--- src/rtl/fetch_unit.sv ---
// Instruction fetch stage of the 4-bit accumulator CPU: reads opcode/operand nibble
// pairs from program memory, resolves jumps locally and issues only ALU instructions.
module fetch_unit #(
  parameter logic [3:0] RESET_PC          = 4'h0,
  parameter bit         HALT_ON_SELF_JUMP = 1'b1
) (
  input  logic       clk,
  input  logic       reset,
  input  logic       en,
  output logic       mem_req,
  output logic [3:0] mem_addr,
  input  logic       mem_rvalid,
  input  logic [3:0] mem_rdata,
  output logic       instr_valid,
  input  logic       instr_ready,
  output logic [3:0] instr_opcode,
  output logic [3:0] instr_operand,
  output logic [3:0] instr_pc,
  output logic       halted,
  output logic [7:0] issue_count
);

  typedef enum logic [2:0] {
    IDLE    = 3'd0,
    OP_REQ  = 3'd1,
    ARG_REQ = 3'd2,
    ISSUE   = 3'd3,
    HALT    = 3'd4
  } state_t;

  state_t     state_q, state_d;
  logic [3:0] pc_q, pc_d;
  logic       mem_req_q, mem_req_d;
  logic [3:0] mem_addr_q, mem_addr_d;
  logic       instr_valid_q, instr_valid_d;
  logic [3:0] instr_opcode_q, instr_opcode_d;
  logic [3:0] instr_operand_q, instr_operand_d;
  logic [3:0] instr_pc_q, instr_pc_d;
  logic       halted_q, halted_d;
  logic [7:0] issue_count_q, issue_count_d;

  logic       rd_fire;
  logic [3:0] jump_target;

  // Responses only count while a request is outstanding; stray valids are dropped.
  assign rd_fire     = mem_req_q && mem_rvalid;
  assign jump_target = instr_opcode_q[2] ? (pc_q + mem_rdata) : mem_rdata;

  // Next-state, PC and instruction-register update.
  always_comb begin
    state_d         = state_q;
    pc_d            = pc_q;
    instr_opcode_d  = instr_opcode_q;
    instr_operand_d = instr_operand_q;
    instr_pc_d      = instr_pc_q;
    issue_count_d   = issue_count_q;

    case (state_q)
      IDLE: begin
        if (en) begin
          state_d = OP_REQ;
        end else begin
          state_d = IDLE;
        end
      end
      OP_REQ: begin
        if (rd_fire) begin
          instr_opcode_d = mem_rdata;
          instr_pc_d     = pc_q;
          state_d        = ARG_REQ;
        end else begin
          state_d = OP_REQ;
        end
      end
      ARG_REQ: begin
        if (rd_fire) begin
          instr_operand_d = mem_rdata;
          if (!instr_opcode_q[3]) begin
            state_d = ISSUE;
          end else if (HALT_ON_SELF_JUMP && (jump_target == pc_q)) begin
            state_d = HALT;
          end else begin
            pc_d    = jump_target;
            state_d = IDLE;
          end
        end else begin
          state_d = ARG_REQ;
        end
      end
      ISSUE: begin
        if (instr_ready) begin
          pc_d          = pc_q + 4'd2;
          issue_count_d = issue_count_q + 8'd1;
          state_d       = IDLE;
        end else begin
          state_d = ISSUE;
        end
      end
      HALT: begin
        state_d = HALT;
      end
      default: begin
        state_d = IDLE;
      end
    endcase

    // Port outputs are registered copies of what the next state presents.
    mem_req_d     = (state_d == OP_REQ) || (state_d == ARG_REQ);
    mem_addr_d    = (state_d == ARG_REQ) ? (pc_d + 4'd1) : pc_d;
    instr_valid_d = (state_d == ISSUE);
    halted_d      = (state_d == HALT);
  end

  // State and output registers with synchronous reset.
  always_ff @(posedge clk) begin
    if (reset) begin
      state_q         <= IDLE;
      pc_q            <= RESET_PC;
      mem_req_q       <= 1'b0;
      mem_addr_q      <= RESET_PC;
      instr_valid_q   <= 1'b0;
      instr_opcode_q  <= 4'h0;
      instr_operand_q <= 4'h0;
      instr_pc_q      <= 4'h0;
      halted_q        <= 1'b0;
      issue_count_q   <= 8'h00;
    end else begin
      state_q         <= state_d;
      pc_q            <= pc_d;
      mem_req_q       <= mem_req_d;
      mem_addr_q      <= mem_addr_d;
      instr_valid_q   <= instr_valid_d;
      instr_opcode_q  <= instr_opcode_d;
      instr_operand_q <= instr_operand_d;
      instr_pc_q      <= instr_pc_d;
      halted_q        <= halted_d;
      issue_count_q   <= issue_count_d;
    end
  end

  assign mem_req       = mem_req_q;
  assign mem_addr      = mem_addr_q;
  assign instr_valid   = instr_valid_q;
  assign instr_opcode  = instr_opcode_q;
  assign instr_operand = instr_operand_q;
  assign instr_pc      = instr_pc_q;
  assign halted        = halted_q;
  assign issue_count   = issue_count_q;

endmodule

--- config.mk ---
export PLATFORM = asap7
export DESIGN_NAME = fetch_unit
export DESIGN_NICKNAME = d
export VERILOG_FILES = /design/src/rtl/fetch_unit.sv
export SDC_FILE = /design/constraint.sdc
export NUM_CORES = 1
export LEC_CHECK = 0
export ABC_CLOCK_PERIOD_IN_PS = 284
export BUFFER_PORTS_ARGS = -buffer_cell BUFx2_ASAP7_75t_R
export CAP_MARGIN = 40
export CORE_ASPECT_RATIO = 1.1
export CORE_MARGIN = 2
export CORE_UTILIZATION = 56
export CORNER = BC
export CTS_CLUSTER_DIAMETER = 50
export CTS_CLUSTER_SIZE = 12
export DETAILED_ROUTE_END_ITERATION = 10
export PLACE_DENSITY = 0.88
export SLEW_MARGIN = 20
export SYNTH_ARGS = -nofsm -noshare
export SYNTH_HDL_FRONTEND = slang
export SYNTH_SLANG_ARGS = --single-unit
--- constraint.sdc ---
# times in ps, capacitances in fF
create_clock -name clk -period 284 [get_ports clk]
set_input_delay 56.8 -clock clk [delete_from_list [all_inputs] [get_ports clk]]
set_output_delay 56.8 -clock clk [all_outputs]
set_load 2 [all_outputs]
==> impl_metrics.yaml <==
cts:
  ctsLongestPathBuffers: 2
  postCtsSetupRepairBufs: 0
  tritoncts: "built"
  cts_resized: 0
  cts_sinks: 33
  h-tree-depth: 2
  cts-buffers-inserted: 5
  clk_pin_slew_worst_paths_ps: 23
  root_buffer: "BUFx2"
  clock_latency_ps: 38
  holdBufCountCts: 0
critical_path:
  crit_type: "reg2reg"
  cp-end-kind: "register"
  worstPathMaxFanout: 5
  r2r.worst_path.cells: 10
  startpoint: "pc_q[0]"
  crit_end: "mem_addr[3]"
  arrival_ps: 292
  r2r_setup_slack_ps: 23
  crit-reg2reg-capture: "mem_addr[3]"
  cp.required_ps: 315
  r2r_start: "pc_q[0]"
  startpoint_type: "register"
logic_synthesis:
  ys_seq_elements: 33
  syn-num-nets: 230
  syn_inst: 220
  yosys_warnings: 1
  yosys_most_used_dff: "DFFHQNx1"
  synth_cell_types: 42
  synth_seq_area_share_pct: 35.2
  postSynth.asyncResetShare_pct: 0
  syn-cell-area_sq_um: 27.3
  syn_avg_cell_area_sq_um: 0.124
cells_and_area:
  syn_to_final_growth_pct: 15.2
  final_cell_area_sq_um: 31.5
  fin_util_pct: 68.1
  final_cells: 308
  drive_above_1_share_pct: 46.1
  antenna_cells: 0
  fillCellCount: 237
  nNetsFinal: 265
timing:
  worstMarginPinSlew_ps: 132
  rsz0062_at_grt: "no"
  max-slew-margin-rel_pct: 58.7
  setup_viol: 0
  tns_ps: 0
  slew_violations: 0
  whs_ps: 28.9
  fmax_mhz: 3830
  finalHoldViolations: 0
  period_needed_ps: 261
  finalWorstSetupSlack_ps: 22.6
  skew_ps: 3.52
  min_period_over_period_pct: 92.0
global_routing:
  grt_max_degree: 30
  grt_pass1_wl_microns: 799
  grtUsageTotal_pct: 5.12
  grt_overflow: 0
  grt_pass1_vias: 1746
drt:
  vias_per_cell: 6.46
  firstDrtPassIters: 2
  vias: 1991
  drt_iter0_markers: 43
  wire_per_inst_microns: 1.64
  ant_nets: 0
  drcViolationCount: 0
  routed_wl_microns: 506
place:
  gp_congestion: 0.524
  dp_hpwl_microns: 396
  placed_area_sq_um: 30.9
  place.port_buffers: 35
  dp_slack_ps: 10.1
  post-place-cells: 300
floorplanning:
  core_sq_um: 46.2
  die_x_microns: 10.7
  rows: 26
  ioPinCount: 36
  initial_core_util_pct: 59.1
  die_h_microns: 11.3
  fp.dieArea_sq_um: 121
power:
  internal_power_uw: 236
  p_seq_share_pct: 57.1
  ir_worst_vdd_mv: 2.73
  cellLeakagePower_nw: 21.1
  finalPower_uw: 322
  p_switching_uw: 85.7
  combPwrFrac_pct: 12.2
  p_sw_share_pct: 26.6
  clkPwrFrac_pct: 30.7
  cellPowerDensity_nw_per_um2: 10200
hold_path:
  hold_path_class: "in2reg"
  min-delay-start: "reset"
run:
  maxCapViolations: 0
run_status:
  status: "completed"
==> power groups by stage <==
stage	Clock [mW]	Sequential (mW)	Combinational, mW
floorplan	0	0.188	0.0325
global placement	0	0.191	0.0388
detailed placement	0	0.191	0.0389
CTS	0.0996	0.184	0.0391
global route	0.106	0.184	0.0408
finish	0.0988	0.184	0.0391
==> final cells by class <==
| class | count | area (sq um) | share of cell area (%) |
|---|---|---|---|
| clock inverters | 1 | 0.0729 | 0.231 |
| inverters | 40 | 1.90 | 6.02 |
| well taps | 52 | 1.52 | 4.81 |
| flip-flops and latches | 33 | 9.62 | 30.6 |
| clock buffers | 7 | 0.554 | 1.76 |
| repair buffers | 39 | 2.90 | 9.21 |
| multi-input cells | 136 | 14.9 | 47.4 |
==> cells in the mapped netlist (2+ instances only) <==
| cell | n | area [sq um] |
|---|---|---|
| AO211x2 | 2 | 0.467 |
| OA211x2 | 13 | 1.52 |
| OR3x2 | 2 | 0.204 |
| AND4x1 | 6 | 0.612 |
| AND2x2 | 14 | 1.22 |
| AND5x1 | 3 | 0.350 |
| DFFHQNx1 | 33 | 9.62 |
| AOI21x1 | 3 | 0.350 |
| NAND2x1 | 19 | 1.66 |
| OR4x2 | 3 | 0.350 |
| NOR2x1 | 3 | 0.262 |
| XNOR2x2 | 5 | 0.802 |
| AO21x1 | 10 | 0.875 |
| AND3x1 | 11 | 0.962 |
| INVx1 | 36 | 1.57 |
| BUFx2 | 9 | 0.656 |
| XOR2x2 | 3 | 0.481 |
| OR3x1 | 3 | 0.262 |
| AO32x1 | 2 | 0.233 |
| INVx2 | 3 | 0.175 |
| OR2x2 | 7 | 0.612 |
| OA21x2 | 8 | 0.816 |
| OR2x4 | 2 | 0.233 |
| OR5x1 | 2 | 0.233 |
==> metal layers <==
layer / vias to the layer above / GRT usage, % / routed length, microns
M7: - / 0 / 0
M6: 0 / 0 / 0
M5: 0 / 2.23 / 24
M4: 28 / 2.40 / 52
M3: 111 / 9.92 / 241
M2: 1046 / 10.5 / 188
M1: 806 / - / -
==> worst min-delay path by stage <==
| stage | end | slack [ps] | cells past startpoint |
|---|---|---|---|
| 2_1_floorplan | issue_count[0] | 46 | 2 |
| 3_3_place_gp | issue_count[0] | 48 | 2 |
| 3_5_place_dp | issue_count[0] | 48 | 2 |
| 4_1_cts | state_q[1] | 28 | 2 |
| 5_1_grt | state_q[1] | 28 | 2 |
| 6_report | state_q[1] | 29 | 2 |
==> cell usage in the layout (no fill, tap or decap), types with 4 or more instances in the layout <==
cell	instances
AND2x2	14
AND3x1	11
AND4x1	6
AO21x1	10
BUFx2	41
BUFx3	4
DFFHQNx1	33
INVx1	36
NAND2x1	19
OA211x2	13
OA21x2	8
OR2x2	7
XNOR2x2	5
==> critical path, cell delays in order, from the launching register on <==
cell and delay, ps:
DFFHQNx1 47, INVx1 18, NAND2x1 17, FAx1 16
XNOR2x2 24, AND2x2 14, XNOR2x2 21, AO221x1 25
AND4x1 29, XOR2x2 28, AND2x2 14
==> sequential cells by signal, summed over array words and instances (netlist names) <==
register,count
instr_pc,4
instr_opcode,4
mem_addr,4
state_q,3
instr_operand,4
pc_q,4
issue_count,8
mem_req,1
instr_valid,1
==> cell families (layout without fill, tap and decap cells) <==
group / after synthesis / after routing / share of synthesized area (%)
compound gates: 46 / 46 / 20.6
xor+xnor: 9 / 9 / 5.33
fa+ha+maj: 1 / 1 / 0.747
buf+inv: 51 / 87 / 10.2
flops: 33 / 33 / 35.2
simple gates: 80 / 80 / 27.9
(Power assumes the default switching activity.)
